$ cat src/rtl/vbw_seq_mul.sv
// vbw_seq_mul: iterative shift-and-add multiplier with lanes.
// The 64-bit datapath splits into 1x64, 2x32, 4x16 or 8x8 lanes.
// Every busy cycle does one lane-isolated add. Carries never cross a lane boundary.
// Each lane returns (a_lane * b_lane) mod 2^L.
// The job runs for a fixed L cycles, even when an operand is zero.
module vbw_seq_mul #(
    parameter int WIDTH = 64,
    parameter int CNT_W = 7
) (
    input  logic             clk,
    input  logic             rst_n,
    input  logic             in_valid,
    output logic             in_ready,
    input  logic [WIDTH-1:0] a,
    input  logic [WIDTH-1:0] b,
    input  logic [1:0]       control,
    output logic             out_valid,
    input  logic             out_ready,
    output logic [WIDTH-1:0] p,
    output logic             busy
);

    // The lane map is built from byte slices. The narrowest lane is one byte.
    localparam int NBYTES = WIDTH / 8;

    typedef enum logic [1:0] {
        ST_IDLE = 2'd0,
        ST_BUSY = 2'd1,
        ST_DONE = 2'd2
    } state_t;

    state_t           state_q, state_d;
    logic [WIDTH-1:0] mc_q, mc_d;     // multiplicand, shifts left inside each lane
    logic [WIDTH-1:0] mp_q, mp_d;     // multiplier, shifts right inside each lane
    logic [WIDTH-1:0] acc_q, acc_d;   // running partial products
    logic [WIDTH-1:0] p_q, p_d;       // finished result shown on p
    logic [1:0]       mode_q, mode_d; // lane mode latched when the job is accepted
    logic [CNT_W-1:0] cnt_q, cnt_d;   // iterations left, minus one

    // Lane geometry, derived from the latched mode.
    logic [2:0]        lane_mask;     // byte-index bits that vary within one lane
    logic [NBYTES-1:0] lane_start;    // byte holds the LSB of its lane
    logic [NBYTES-1:0] lane_end;      // byte holds the MSB of its lane
    logic [NBYTES-1:0] add_en;        // this byte's lane adds mc on this cycle
    logic [WIDTH-1:0]  msb_mask;      // one bit set at each lane MSB
    logic [WIDTH-1:0]  lsb_mask;      // one bit set at each lane LSB
    logic [WIDTH-1:0]  addend_w;      // mc, gated per lane by the multiplier LSB
    logic [WIDTH-1:0]  sum_w;         // acc + addend, carries cut at lane boundaries
    logic [WIDTH-1:0]  shl_w;         // mc shifted left by one inside each lane
    logic [WIDTH-1:0]  shr_w;         // mp shifted right by one inside each lane
    logic [CNT_W-1:0]  first_cnt;     // L-1 for the mode being accepted

    // Map the latched mode to the byte-index bits shared by one lane.
    always_comb begin
        lane_mask = 3'd0;
        case (mode_q)
            2'b00:   lane_mask = 3'd7;
            2'b01:   lane_mask = 3'd3;
            2'b10:   lane_mask = 3'd1;
            default: lane_mask = 3'd0;
        endcase
    end

    // Map the incoming control to the starting iteration count, L-1.
    always_comb begin
        first_cnt = CNT_W'(7);
        case (control)
            2'b00:   first_cnt = CNT_W'(63);
            2'b01:   first_cnt = CNT_W'(31);
            2'b10:   first_cnt = CNT_W'(15);
            default: first_cnt = CNT_W'(7);
        endcase
    end

    // Per-byte lane masks, gated addend and multiplier-LSB selection.
    for (genvar gi = 0; gi < NBYTES; gi++) begin : g_byte
        localparam logic [2:0] BI = 3'(gi);
        // Index of the first byte of the lane that contains this byte.
        logic [2:0] base_byte;

        assign base_byte      = BI & ~lane_mask;
        assign lane_start[gi] = ((BI & lane_mask) == 3'd0);
        assign lane_end[gi]   = ((BI & lane_mask) == lane_mask);
        assign add_en[gi]     = mp_q[{base_byte, 3'b000}];

        assign msb_mask[8*gi +: 8] = {lane_end[gi], 7'd0};
        assign lsb_mask[8*gi +: 8] = {7'd0, lane_start[gi]};
        assign addend_w[8*gi +: 8] = add_en[gi] ? mc_q[8*gi +: 8] : 8'd0;
    end

    // Lane-isolated add.
    // Clearing each lane MSB before the full-width add means no carry can leave a lane.
    // The MSB is then rebuilt as a ^ b ^ carry-in, and that lane's carry-out is dropped.
    always_comb begin
        sum_w = ((acc_q & ~msb_mask) + (addend_w & ~msb_mask))
              ^ ((acc_q ^ addend_w) & msb_mask);
    end

    // Lane-local shifts.
    // A bit that crosses a lane boundary is dropped, and zero fills in from the lane edge.
    always_comb begin
        shl_w = (mc_q << 1) & ~lsb_mask;
        shr_w = (mp_q >> 1) & ~msb_mask;
    end

    // Next-state logic, datapath updates and handshake outputs for the FSM.
    always_comb begin
        state_d   = state_q;
        mc_d      = mc_q;
        mp_d      = mp_q;
        acc_d     = acc_q;
        p_d       = p_q;
        mode_d    = mode_q;
        cnt_d     = cnt_q;
        in_ready  = 1'b0;
        out_valid = 1'b0;
        busy      = 1'b0;
        case (state_q)
            ST_IDLE: begin
                in_ready = 1'b1;
                if (in_valid) begin
                    mc_d    = a;
                    mp_d    = b;
                    mode_d  = control;
                    acc_d   = '0;
                    cnt_d   = first_cnt;
                    state_d = ST_BUSY;
                end
            end
            ST_BUSY: begin
                busy  = 1'b1;
                acc_d = sum_w;
                mc_d  = shl_w;
                mp_d  = shr_w;
                if (cnt_q == '0) begin
                    // Latch the result so p stays stable for as long as DONE lasts.
                    p_d     = sum_w;
                    state_d = ST_DONE;
                end else begin
                    cnt_d = cnt_q - 1'b1;
                end
            end
            ST_DONE: begin
                out_valid = 1'b1;
                if (out_ready) begin
                    state_d = ST_IDLE;
                end
            end
            default: begin
                state_d = ST_IDLE;
            end
        endcase
    end

    // State and datapath registers.
    // The asynchronous reset drops any job in flight and clears p.
    always_ff @(posedge clk or negedge rst_n) begin
        if (!rst_n) begin
            state_q <= ST_IDLE;
            mc_q    <= '0;
            mp_q    <= '0;
            acc_q   <= '0;
            p_q     <= '0;
            mode_q  <= 2'b00;
            cnt_q   <= '0;
        end else begin
            state_q <= state_d;
            mc_q    <= mc_d;
            mp_q    <= mp_d;
            acc_q   <= acc_d;
            p_q     <= p_d;
            mode_q  <= mode_d;
            cnt_q   <= cnt_d;
        end
    end

    assign p = p_q;

endmodule
$ cat config.mk
export PLATFORM = ihp-sg13g2
export DESIGN_NAME = vbw_seq_mul
export DESIGN_NICKNAME = d
export VERILOG_FILES = /design/src/rtl/vbw_seq_mul.sv
export SDC_FILE = /design/constraint.sdc
export NUM_CORES = 1
export LEC_CHECK = 0
export BUFFER_PORTS_ARGS = -buffer_cell sg13g2_buf_2
export CAP_MARGIN = 20
export CORE_MARGIN = 20
export CORE_UTILIZATION = 57
export CTS_CLUSTER_SIZE = 4
export DETAILED_ROUTE_END_ITERATION = 8
export MAX_ROUTING_LAYER = Metal4
export PLACE_DENSITY = 0.85
export SLEW_MARGIN = 20
export SYNTH_ARGS = -nofsm -noshare
export SYNTH_HDL_FRONTEND = slang
export SYNTH_SLANG_ARGS = --single-unit
$ cat constraint.sdc
create_clock -name clk -period 5.2 [get_ports clk]
set_input_delay 1.56 -clock clk [delete_from_list [all_inputs] [get_ports clk]]
set_output_delay 1.56 -clock clk [all_outputs]
set_load 0.01 [all_outputs]
==> Word-level counts from Yosys, hierarchy flattened <==
Cells that the tools add are included.
W data, S select, Z words.
{ "totals": {"reg_bits": 267, "in_bits": 134, "output_inout_bits": 67, "wordCells": 99} }
{ "classes": {"n_addsub": 2, "magnitude_cmp": 7, "eq_ne": 10, "mux": 40, "n_bitwise": 13, "n_reduce_logical": 20} }
{ "ops": {"columns": ["operator", "n"], "rows": [
  ["$pmux W64 S2", 3],
  ["$and A64 B64 Y64", 4],
  ["$mux W64", 3],
  ["$xor A64 B64 Y64", 2],
  ["$add A64 B64 Y64", 1],
  ["$and A63 B64 Y64", 1],
  ["$mux W8", 8],
  ["$not A57 Y64", 1],
  ["$not A64 Y64", 1],
  ["$lt A6 B7 Y1 const B", 4],
  ["$logic_not A3 Y1", 7],
  ["$pmux W6 S3", 1],
  ["$lt A5 B7 Y1 const B", 2],
  ["$mux W7", 2],
  ["$pmux W7 S2", 1],
  ["$mux W1", 13],
  ["$logic_not A2 Y1", 6],
  ["$pmux W3 S3", 1],
  ["$ne A2 B2 Y1 const B", 4],
  ["$logic_not A7 Y1", 1],
  ["$lt A4 B7 Y1 const B", 1],
  ["$sub A7 B1 Y7 const B", 1],
  ["$bmux W1 S2", 3],
  ["$eq A2 B1 Y1 const B", 3],
  ["other kinds (9)", 18]
]} }

==> Longest topological paths before layout <==
Gate-level depths: netlist of the first run.
{ "depth": {"depth_word": 10, "depth_mapped": 24, "ltp_nobuf": 14} }

==> Least setup slack after synthesis of the first run <==
No wires, ideal clock.
{ "synth_timing": {"kind": "reg-to-reg", "start": "reg mode_q[1]", "end": "reg p_q[63] (netlist: p[63])", "setup_ns": 0.128, "arrival_time_ns": 2.449, "required_ns": 5.072, "path_slack_ns": 2.623, "stages_incl_launch_ff": 23, "n_path_buf": 8, "period_less_slack_ns": 2.577, "path_cell_list": "dfrbpq_1 buf_8 buf_8 and2_1 buf_4 mux2_1 xor2_1 or2_1 nor4_2 nand4_1 and4_1 o21ai_1 buf_2 a221oi_1 buf_4 o21ai_1 buf_4 a21o_2 buf_8 and2_2 buf_8 mux2_1 o21ai_1"} }
{ "synth_via": {"elab_chain_len": 9, "elab_cells_between_ends": 40, "classes_between": "1 x add/sub; 2 x eq/ne; 22 x mux; 10 x bitwise; 5 x reduce/logical"} }
{ "synth_rtl": {"columns": ["element", "line_no", "rtl"], "rows": [
  ["start: declaration", "37", "logic [1:0] mode_q, mode_d;"],
  ["start signal: assignment", "172", "mode_q <= mode_d;"],
  ["$eq A2 B2 Y1, or another cell as far along", "56", "case (mode_q)"],
  ["$pmux W3 S3 (*)", "56", null],
  ["$not A3 Y3", "81", "assign base_byte = BI & ~lane_mask;"],
  ["$bmux W1 S3, or another cell as far along", "84", "assign add_en[gi] = mp_q[{base_byte, 3'b000}];"],
  ["$mux W1 (implied by the code)", "84", null],
  ["$mux W8", "88", "assign addend_w[8*gi +: 8] = add_en[gi] ? mc_q[8*gi +: 8] : 8'd0;"],
  ["$and A64 B64 Y64 or $xor A64 B64 Y64 (tied branches)", "95, 96", null],
  ["$add A64 B64 Y64 or $and A64 B64 Y64 (tied branches)", "95, 96", null],
  ["$xor A64 B64 Y64 (*)", "96", "^ ((acc_q ^ addend_w) & msb_mask);"],
  ["end signal: assignment", "171", "p_q <= p_d;"],
  ["end: declaration", "36", "logic [WIDTH-1:0] p_q, p_d;"]
]} }
Every way passes the cells marked *; elsewhere a longest branch is shown, timed or not. The select of a mux whose other input is x is not followed.
A chain may end at the register's enable or synchronous reset.

==> Worst setup path in the final report of the first run <==
{ "layout_timing": {"start": "reg mp_q[0]", "end": "reg p_q[63] (netlist: p[63])"} }
{ "layout_via": {"elab_chain_len": 6, "elab_cells_between_ends": 27, "classes_between": "1 x add/sub; 22 x mux; 4 x bitwise"} }
{ "layout_rtl": {"columns": ["element", "line_no", "rtl"], "rows": [
  ["start: declaration", "34", "logic [WIDTH-1:0] mp_q, mp_d;"],
  ["start signal: assignment", "169", "mp_q <= mp_d;"],
  ["$bmux W1 S3, or another cell as far along", "84", null],
  ["$mux W1 (implied by the code)", "84", null],
  ["$mux W8", "88", null],
  ["$and A64 B64 Y64 or $xor A64 B64 Y64 (tied branches)", "95, 96", null],
  ["$add A64 B64 Y64 or $and A64 B64 Y64 (tied branches)", "95, 96", null],
  ["$xor A64 B64 Y64 (*)", "96", null]
]} }
Marked as above.

==> results of run 1 <==
==> flip-flops by register name (all words and copies together), names as in the netlist <==
register and cells:
state_q 2, mc_q 64, cnt_q 7, mp_q 64, mode_q 2, p 64
acc_q 64
==> power by group through the flow <==
stage | sequential (uW) | combinational (uW) | clock [uW]
finish | 4640 | 4430 | 3610
global route | 4720 | 4840 | 3700
CTS | 4620 | 4340 | 3600
detailed placement | 4630 | 4280 | 0
global placement | 4600 | 4100 | 0
floorplan | 4240 | 3620 | 0
==> final timing paths <==
check,to,start
setup / recovery,p[63],mp_q[0]
hold / removal,mp_q[43],mp_q[43]
setup reg to reg,p[63],mp_q[0]
hold reg to reg,mp_q[43],mp_q[43]
max in group asynchronous,p[15],rst_n
min in group asynchronous,mp_q[38],rst_n
==> worst register-to-register path, delay by kind of cell (launching register included) <==
family	cells	stage delay [ps]
and+or+nand+nor	2	240
DFF	1	210
muxes	2	320
buffers and inverters	6	1080
AOI/OAI and AO/OA	9	1600
==> layer usage <==
layer   wire length, um  vias up
Metal4             7350        0
Metal5                0        -
Metal1                -     9202
Metal2            39000     8985
Metal3            34400     1165
==> layout by cell type (no fill, tap or decap), types with 2 or more instances in the layout <==
cell type	count
o21ai_1	377
nand2_1	333
dfrbpq_1	267
buf_1	260
buf_2	201
a21oi_1	197
nor2_1	140
inv_1	132
and2_1	125
buf_16	96
xnor2_1	91
a22oi_1	88
nand3_1	70
a21o_1	55
nor3_1	48
xor2_1	45
mux2_1	40
or2_1	35
a221oi_1	34
nor2b_1	33
and3_1	21
nand2b_1	18
nor4_1	15
nand4_1	13
nand3b_1	13
and4_1	11
or3_1	8
or4_1	5
nand2_2	2
nor4_2	2
a21oi_2	2
==> area by class of cell <==
cell class                 instances  share of cell area
multi-input combinational       1825               0.447
sequential                       267               0.330
clock buffer                      97               0.111
timing repair buffer             461              0.0937
inverter                         132              0.0182
clock inverter                     1            0.000138
==> cell families after synthesis <==
logic type / share of synthesized area
DFF: 0.383
buffers and inverters: 0.0987
and+or+nand+nor: 0.222
muxes: 0.0213
xor gates and xnor gates: 0.0578
AOI/OAI and AO/OA: 0.217
==> stage by stage <==
stage | instances | hold WS [ps] | area, sq um
5_1_grt | 2783 | 289 | 39600
3_5_place_dp | 2685 | 277 | 35200
6_report | 2783 | 281 | 39600
4_1_cts | 2783 | 282 | 39600
3_3_place_gp | 2685 | 272 | 35200
2_1_floorplan | 2532 | 260 | 34100
==> summary.md, run 1 <==
| Metric | Value |
|---|---|
| Status | `finished with violations` |
| Failing checks | `fanout limit` |
| Post-synth net total | `2666` |
| Worst Reg-to-Reg Cells | `19` |
| Pint | `8430 uW` |
| Footprint of the multi-input gates | `17700 sq um` |
| Max-fanout violation count | `1` |
| CTS tree | `done` |
| Top delay family on crit path | `compound AO/OA/AOI/OAI gates` |
| Final #Nets | `2905` |
| ANT cells | `0` |
| Clock buffer depth | `3` |
| TAP cells | `0` |
| Hold depth | `2` |
| Worst-path fanout max | `8` |
| Final WS setup | `1610 ps` |
| Final setup fails | `0` |
| Gpl congestion | `0.700` |
| VDD IR max | `7.54 mV` |
| Worst-path cell chain | `buf_1, buf_1, mux2_1, buf_1, buf_1, buf_1, buf_1, nand2_1, a22oi_1, o21ai_1, o21ai_1, o21ai_1, o21ai_1, a221oi_1, o21ai_1, a21o_2, and2_2, mux2_1, o21ai_1` |
| Wirelength, routed | `80.8 mm` |
| CTS buffer count | `84` |
| Total grt overflow | `0` |
| Most used DFF post-synth | `dfrbpq_1` |
| Busiest layer in global routing | `Metal2` |
| Port bufs | `200` |
| Vias in the first global route | `18100` |
| Largest net degree at the start of global routing | `17` |
| Hold buffers post-CTS | `0` |
| CP Depth | `19` |
| Final Hold Fails | `0` |
| Sequential share of the synthesized area | `0.383` |
| Leak | `1.52 uW` |
| Slowest cell on crit path | `o21ai_1` |
| Top cell type by total area after synthesis | `dfrbpq_1` |
| Setup CP Type | `reg -> reg` |
| Clock H-tree levels | `4` |
| Fmax | `278 MHz` |
| Buf+Inv Stages, Crit Path | `6` |
| Yosys reg bits | `267` |
| Areal power density over the cells | `320 nW/um^2` |
| Max-capacitance violation count | `0` |
| # IOs | `201` |
| DR vias | `19400` |
| Routed len/inst | `29.0 um` |
| Core area | `59100 sq um` |
| Placed wire-length estimate | `62.1 mm` |
| Clock Latency Late Sink | `400 ps` |
| Switching part of the total power | `0.335` |
| Starting Density | `0.578` |
| GR Metal2 Demand/Resource | `0.323` |
| Most common cell in the netlist | `o21ai_1` |
| CTS root buffer | `buf_8` |
| Area of the mapped netlist | `34100 sq um` |
| DRC Markers | `0` |
| Clock-pin slew on the worst setup and hold paths | `20 ps` |
| CP required | `5460 ps` |
| Drt first pass iters | `5` |
| DP Worst Slack | `1760 ps` |
| CP Capture Type | `flop` |
| Yosys top cell area share | `0.383` |
| Final worst path period need | `3590 ps` |
| Resized cells post-CTS | `0` |
| P&R area growth vs syn | `15.9%` |
| Setup slack, reg-to-reg | `1610 ps` |
| Sink Count | `267` |
| Setup tns final | `0 ps` |
| Filler cells | `2812` |
| Clock power share | `0.285` |
| Worst min path class | `reg -> reg` |
| Setup bufs post-CTS | `0` |
| Gr usage total | `0.177` |
| Top cells by count, synth | `377 x o21ai_1, 333 x nand2_1, 267 x dfrbpq_1, 252 x buf_1, 197 x a21oi_1` |
| Sequential share of power | `0.366` |
| First-pass GRT wire length | `124 mm` |
| Initial antenna violation count | `0` |
| Layout Skew | `9.97 ps` |
| Fin crit share | `0.691` |
| Routed Antenna Nets | `0` |
| Syn Inst Count | `2532` |
| Metal4 usage | `0.0116` |
| Die height | `285 um` |
| Synthesized area per cell | `13.5 sq um` |
| Slew Viols, Final | `0` |
| Final core occ | `0.670` |
| Vias/cell | `6.95` |
| Die width | `285 um` |
| Die Area | `81100 sq um` |
| Post-synthesis cell type count | `38` |
| Logic pwr share | `0.349` |
| Rel. slew slack | `0.743` |
| Share of layout cells above drive strength 1 | `0.111` |
| CP arrival | `3860 ps` |
| Max incr delay on CP | `350 ps` |
| GRT Metal3 Usage | `0.191` |
| Synth area leaders | `dfrbpq_1 38%, o21ai_1 10%, nand2_1 7.1%` |
| Register area | `13100 sq um` |
| # rows | `64` |
| Unrepaired setup endpoints after global routing | `no` |
| Psw | `4250 uW` |
| Synth warn | `1` |
| Measured slew at the worst slew-check pin | `645 ps` |
| DRT iter0 DRCs | `1641` |
| Critical path launch point type | `flop` |
| Total Power | `12700 uW` |
Note: power is estimated with default switching activity, not from simulation.
==> run 2: changes to the inputs <==
Settings changed: ABC_AREA set to 1, CORE_UTILIZATION 57 to 53, PLACE_DENSITY 0.85 to 0.86.
Clock period 5.2 ns to 3.3 ns, I/O delays scaled along.
==> summary.md, run 2 <==
| Metric | Value |
|---|---|
| Most used DFF post-synth | `dfrbpq_1` |
| Footprint of the multi-input gates | `11300 sq um` |
| Core area | `48900 sq um` |
| Design area | `35000 sq um` |
| TAP cells | `0` |
| Die height | `264 um` |
| Max-fanout violation count | `1` |
| Die Area | `69500 sq um` |
| Final WS setup | `-424 ps` |
| Post-synthesis mux area share | `0.00274` |
| Vias in the first global route | `16400` |
| DP Cell Count | `2183` |
| Top cells by count, synth | `313 x nand2_1, 291 x o21ai_1, 267 x dfrbpq_1, 264 x inv_1, 128 x nor2_1` |
| Most common cell in the netlist | `nand2_1` |
| Slew Viols, Final | `0` |
| Layout Skew | `16.8 ps` |
| Synthesized area per cell | `14.2 sq um` |
| Largest net degree at the start of global routing | `17` |
| DR vias | `16400` |
| Status | `finished with violations` |
| Vias/cell | `6.63` |
| Top cell type by total area after synthesis | `dfrbpq_1` |
| Final worst path period need | `3720 ps` |
| Worst-path fanout max | `6` |
| Routed len/inst | `30.5 um` |
| Min-delay src | `cnt_q[6]` |
| Gpl congestion | `0.713` |
| Slowest cell on crit path | `nor4_1` |
| # IOs | `201` |
| Final setup fails | `36` |
| Placement Cell Area | `29100 sq um` |
| Die width | `264 um` |
| # rows | `58` |
| First-pass GRT wire length | `116 mm` |
| ANT cells | `0` |
| Clock-pin slew on the worst setup and hold paths | `20 ps` |
| Max incr delay on CP | `260 ps` |
| Largest family of logic cells by synthesized area | `simple AND/OR/NAND/NOR gates` |
| CP Capture Type | `flop` |
| Routed Antenna Nets | `0` |
| Cell repeated most along the worst path | `nand2_2` |
| Worst min path class | `reg -> reg` |
| Fin crit share | `1.13` |
| Share of layout cells above drive strength 1 | `0.183` |
| DP Worst Slack | `-158 ps` |
| Starting Density | `0.542` |
| Gr usage total | `0.197` |
| Yosys top cell area share | `0.493` |
| Port bufs | `200` |
| Failing checks | `fanout limit, setup timing` |
| Buf+Inv Stages, Crit Path | `5` |
| Filler cells | `2028` |
| Area of the mapped netlist | `26500 sq um` |
| Synth area leaders | `dfrbpq_1 49%, o21ai_1 10%, nand2_1 8.6%` |
| CP startpoint | `mp_q[0]` |
| Placed wire-length estimate | `48.1 mm` |
| Final Hold Fails | `0` |
| Leak | `1.20 uW` |
| VDD IR max | `14.2 mV` |
| Unrepaired setup endpoints after global routing | `yes` |
| Worst flop-to-flop path startpoint | `mp_q[0]` |
| Wirelength, routed | `75.2 mm` |
| Sink Count | `267` |
| Yosys reg bits | `267` |
| Synth warn | `1` |
| Max-capacitance violation count | `0` |
| Critical path launch point type | `flop` |
| Top delay family on crit path | `simple AND/OR/NAND/NOR gates` |
| Drt first pass iters | `5` |
| Post-synth net total | `1997` |
| CTS tree | `done` |
| Final cell count without fillers | `2467` |
| CP required | `3560 ps` |
| Commonest non-fill, non-tap cell in the layout | `buf_1` |
| Sequential share of the synthesized area | `0.493` |
| Post-synthesis simple-gate area fraction | `0.201` |
| P&R area growth vs syn | `32.1%` |
| DRC Markers | `0` |
| Final #Nets | `2589` |
| Syn Inst Count | `1863` |
| Clock H-tree levels | `4` |
| XOR/XNOR Fraction of Synth Area | `0.0279` |
| Fmax | `269 MHz` |
| Initial antenna violation count | `0` |
| CTS buffer count | `84` |
| Measured slew at the worst slew-check pin | `633 ps` |
| CP arrival | `3980 ps` |
| Areal power density over the cells | `561 nW/um^2` |
| Post-synthesis cell type count | `33` |
| Top Metal Used | `Metal4` |
| Clock Latency Late Sink | `410 ps` |
| CTS root buffer | `buf_8` |
| Commonest cells after routing, fill and taps aside | `367 x buf_1, 291 x o21ai_1, 290 x nand2_1` |
| Setup CP Type | `reg -> reg` |
| Compound-Gate Fraction of Synth Area | `0.191` |
| DRT iter0 DRCs | `1256` |
| Register area | `13100 sq um` |
| DRT Metal2 WL | `35.7 mm` |
| WL Metal4 | `9.29 mm` |
| Rel. slew slack | `0.748` |
| Total grt overflow | `0` |
| Clock buffer depth | `3` |
| DR WL Metal3 | `30.2 mm` |
run 2: cell types whose count changed after synthesis, sizes merged, moves of 43 or more:
cell / delta
inv: +137
o21ai: -86
a21oi: -99
a21o: -47
and2: -121
buf: -220
nand2: +62
xnor2: -43
run 2: final cells by class:
cell class | count | share of cell area
Sequential cell | 267 | 0.373
Multi-Input combinational cell | 1238 | 0.324
Timing Repair Buffer | 595 | 0.135
Clock buffer | 97 | 0.125
Inverter | 269 | 0.0423
Clock inverter | 1 | 0.000155
run 2: logic make-up after synthesis:
group | after synthesis
buffers and inverters | 358
and+or+nand+nor | 655
xor gates and xnor gates | 51
AOI/OAI and AO/OA | 528
DFF | 267
muxes | 4
run 2: path summary, 6_finish.rpt:
| path | to | slack [ps] | depth (start not counted) |
|---|---|---|---|
| max in group asynchronous | mc_q[18] | 1540 | 5 |
| worst max register to register | p[61] | -420 | 45 |
| worst max-delay path | p[61] | -420 | 45 |
| min in group asynchronous | mc_q[59] | 820 | 1 |
| worst min-delay path | cnt_q[6] | 270 | 2 |
| worst min register to register | cnt_q[6] | 270 | 2 |
run 2: through the flow:
stage	utilization	power, uW	TNS, ps	hold slack [ps]
2_1_floorplan	-	11000	0	246
3_3_place_gp	0.595	12500	-25.1	256
3_5_place_dp	0.595	12800	-1180	268
4_1_cts	0.728	19200	-1640	273
5_1_grt	0.716	20600	-17440	287
6_report	0.716	19700	-8780	274
run 2: where the power goes:
| group | switching (uW) | total (uW) | internal [uW] |
|---|---|---|---|
| registers | 618 | 7220 | 6600 |
| clock network | 1470 | 5690 | 4230 |
| logic | 4430 | 6740 | 2310 |
| total | 6520 | 19700 | 13100 |
run 2: worst register-to-register path: cells and delay by family, from the launching register on:
kind,cells,stage delay (ps)
compound gates,1,90
xor+xnor,1,110
buf+inv,5,610
flops,1,200
simple gates,38,2600
run 2: repair_timing:
action                                  in CTS  in global routing
endpoints found under the hold margin        0                  0
gates cloned                                 0                  0
setup buffers                              282                 41
endpoints found under the setup margin      20                 68
hold buffers                                 0                  0
pin swaps                                   12                 30
resized for setup                           15                 37
run 2: metal layers:
| layer | GRT usage | up-vias |
|---|---|---|
| Metal5 | - | - |
| Metal4 | 0.0392 | 0 |
| Metal3 | 0.197 | 1235 |
| Metal2 | 0.356 | 7591 |
| Metal1 | - | 7534 |
==> run 3: changes to the inputs <==
Settings changed: CORE_ASPECT_RATIO set to 0.7.
==> summary.md, run 3 (synthesis results as in run 2) <==
| Metric | Value |
|---|---|
| Status | `finished with violations` |
| Failing checks | `fanout limit, setup timing` |
| Largest net degree at the start of global routing | `17` |
| Areal power density over the cells | `556 nW/um^2` |
| Clock-pin slew on the worst setup and hold paths | `30 ps` |
| # IOs | `201` |
| Wirelength, routed | `79.3 mm` |
| Vias/cell | `6.57` |
| Unrepaired setup endpoints after global routing | `yes` |
| P&R area growth vs syn | `34.6%` |
| Sink Count | `267` |
| Die width | `307 um` |
| Starting Density | `0.548` |
| Initial antenna violation count | `0` |
| Port bufs | `200` |
| Setup CP Type | `reg -> reg` |
| Routed len/inst | `31.2 um` |
| Switching part of the total power | `0.336` |
| Clock Latency Late Sink | `410 ps` |
| Cell repeated most along the worst path | `nand2_2` |
| Clock power share | `0.289` |
| Fin crit share | `1.19` |
| Sequential share of power | `0.364` |
| DRC Markers | `0` |
| Gr usage total | `0.210` |
| Clock buffer depth | `3` |
| Die Area | `69800 sq um` |
| Commonest non-fill, non-tap cell in the layout | `buf_1` |
| Core area | `48400 sq um` |
| Slowest cell on crit path | `dfrbpq_2` |
| Clock H-tree levels | `4` |
| VDD IR max | `17.9 mV` |
| Final worst path period need | `3930 ps` |
| Leak | `1.14 uW` |
| Measured slew at the worst slew-check pin | `695 ps` |
| Logic pwr share | `0.347` |
| DR vias | `16700` |
| Final Hold Fails | `0` |
| CP arrival | `4210 ps` |
| # rows | `48` |
| Total grt overflow | `0` |
| DRT iter0 DRCs | `1460` |
| CTS tree | `done` |
| Worst min path class | `reg -> reg` |
| DP Worst Slack | `-193 ps` |
| CTS buffer count | `84` |
| Final #Nets | `2662` |
| Drt first pass iters | `5` |
| Vias in the first global route | `16800` |
| WL Metal4 | `9.74 mm` |
| Final hold slack | `265 ps` |
| Max-capacitance violation count | `0` |
| Critical path launch point type | `flop` |
| Max incr delay on CP | `230 ps` |
| Worst-path fanout max | `5` |
| CP required | `3580 ps` |
| Max-fanout violation count | `1` |
| Design area | `35700 sq um` |
| Placed wire-length estimate | `49.7 mm` |
| Layout Skew | `18.3 ps` |
| Die height | `227 um` |
| Placement Cell Area | `29400 sq um` |
| ANT cells | `0` |
| DP Cell Count | `2218` |
| First-pass GRT wire length | `123 mm` |
| Commonest cells after routing, fill and taps aside | `422 x buf_1, 291 x o21ai_1, 284 x nand2_1` |
| Share of layout cells above drive strength 1 | `0.189` |
| DRT Metal2 WL | `35.7 mm` |
| Gpl congestion | `0.704` |
| Setup tns final | `-17970 ps` |
| Final WS setup | `-629 ps` |
| Rel. slew slack | `0.723` |
| CTS root buffer | `buf_8` |
| Fmax | `255 MHz` |
| Hold buffers post-CTS | `0` |
| Psw | `6660 uW` |
| Final cell count without fillers | `2540` |
| Routed Antenna Nets | `0` |
| DR WL Metal3 | `33.8 mm` |
| TAP cells | `0` |
| Top Metal Used | `Metal4` |
| Slew Viols, Final | `0` |
| Final setup fails | `48` |
| Pint | `13200 uW` |
| CP Capture Type | `flop` |
run 3: cell types whose count changed in the layout (fill, tap and decap cells not counted), moves of 3 or more:
cell / before / now
buf_1: 367 / 422
buf_2: 227 / 240
nand2_1: 290 / 284
nand2_2: 107 / 113
buf_8: 2 / 6
inv_1: 264 / 261
run 3: repair_timing:
item,4_1_cts,5_1_grt
resized for setup,16,69
endpoints found under the setup margin,27,77
pin swaps,11,33
setup buffers,311,63
run 3: final timing paths:
check | start | end | slack, ps | cells past startpoint
setup / recovery | mp_q[0] | p[62] | -630 | 57
setup reg to reg | mp_q[0] | p[62] | -630 | 57
hold / removal | cnt_q[6] | cnt_q[6] | 260 | 2
hold reg to reg | cnt_q[6] | cnt_q[6] | 260 | 2
min in group asynchronous | rst_n | mp_q[55] | 1000 | 2
max in group asynchronous | rst_n | p[47] | 1550 | 5
run 3: layout make-up:
cell class | instances | area (sq um)
clock inverters | 1 | 5.44
clock buffers | 97 | 4380
fillers | 1951 | 12700
multi-input cells | 1238 | 11400
flip-flops and latches | 267 | 13100
inverters | 269 | 1500
repair buffers | 668 | 5370
run 3: power groups by stage:
stage	Combinational [uW]	Clock, uW	Sequential [uW]
global route	7500	5880	7310
CTS	6240	5680	7170
global placement	5540	0	7130
floorplan	3930	0	7050
detailed placement	5790	0	7170
finish	6880	5740	7230
run 3: metal layers:
metal | vias to the layer above | track usage
Metal1 | 7661 | -
Metal2 | 7710 | 0.356
Metal3 | 1327 | 0.227
Metal4 | 0 | 0.0411
Metal5 | - | -
run 3: worst max-delay path: cells and delay by family, from the launching register on:
family                 cells  cell delay (ps)
AND/OR/NAND/NOR           53             3160
buffers and inverters      4              400
flip-flops                 1              230
run 3: stage by stage:
step / util / power [uW]
4_1_cts: 0.745 / 19100
2_1_floorplan: - / 11000
3_5_place_dp: 0.607 / 13000
5_1_grt: 0.737 / 20700
3_3_place_gp: 0.607 / 12700
6_report: 0.737 / 19800
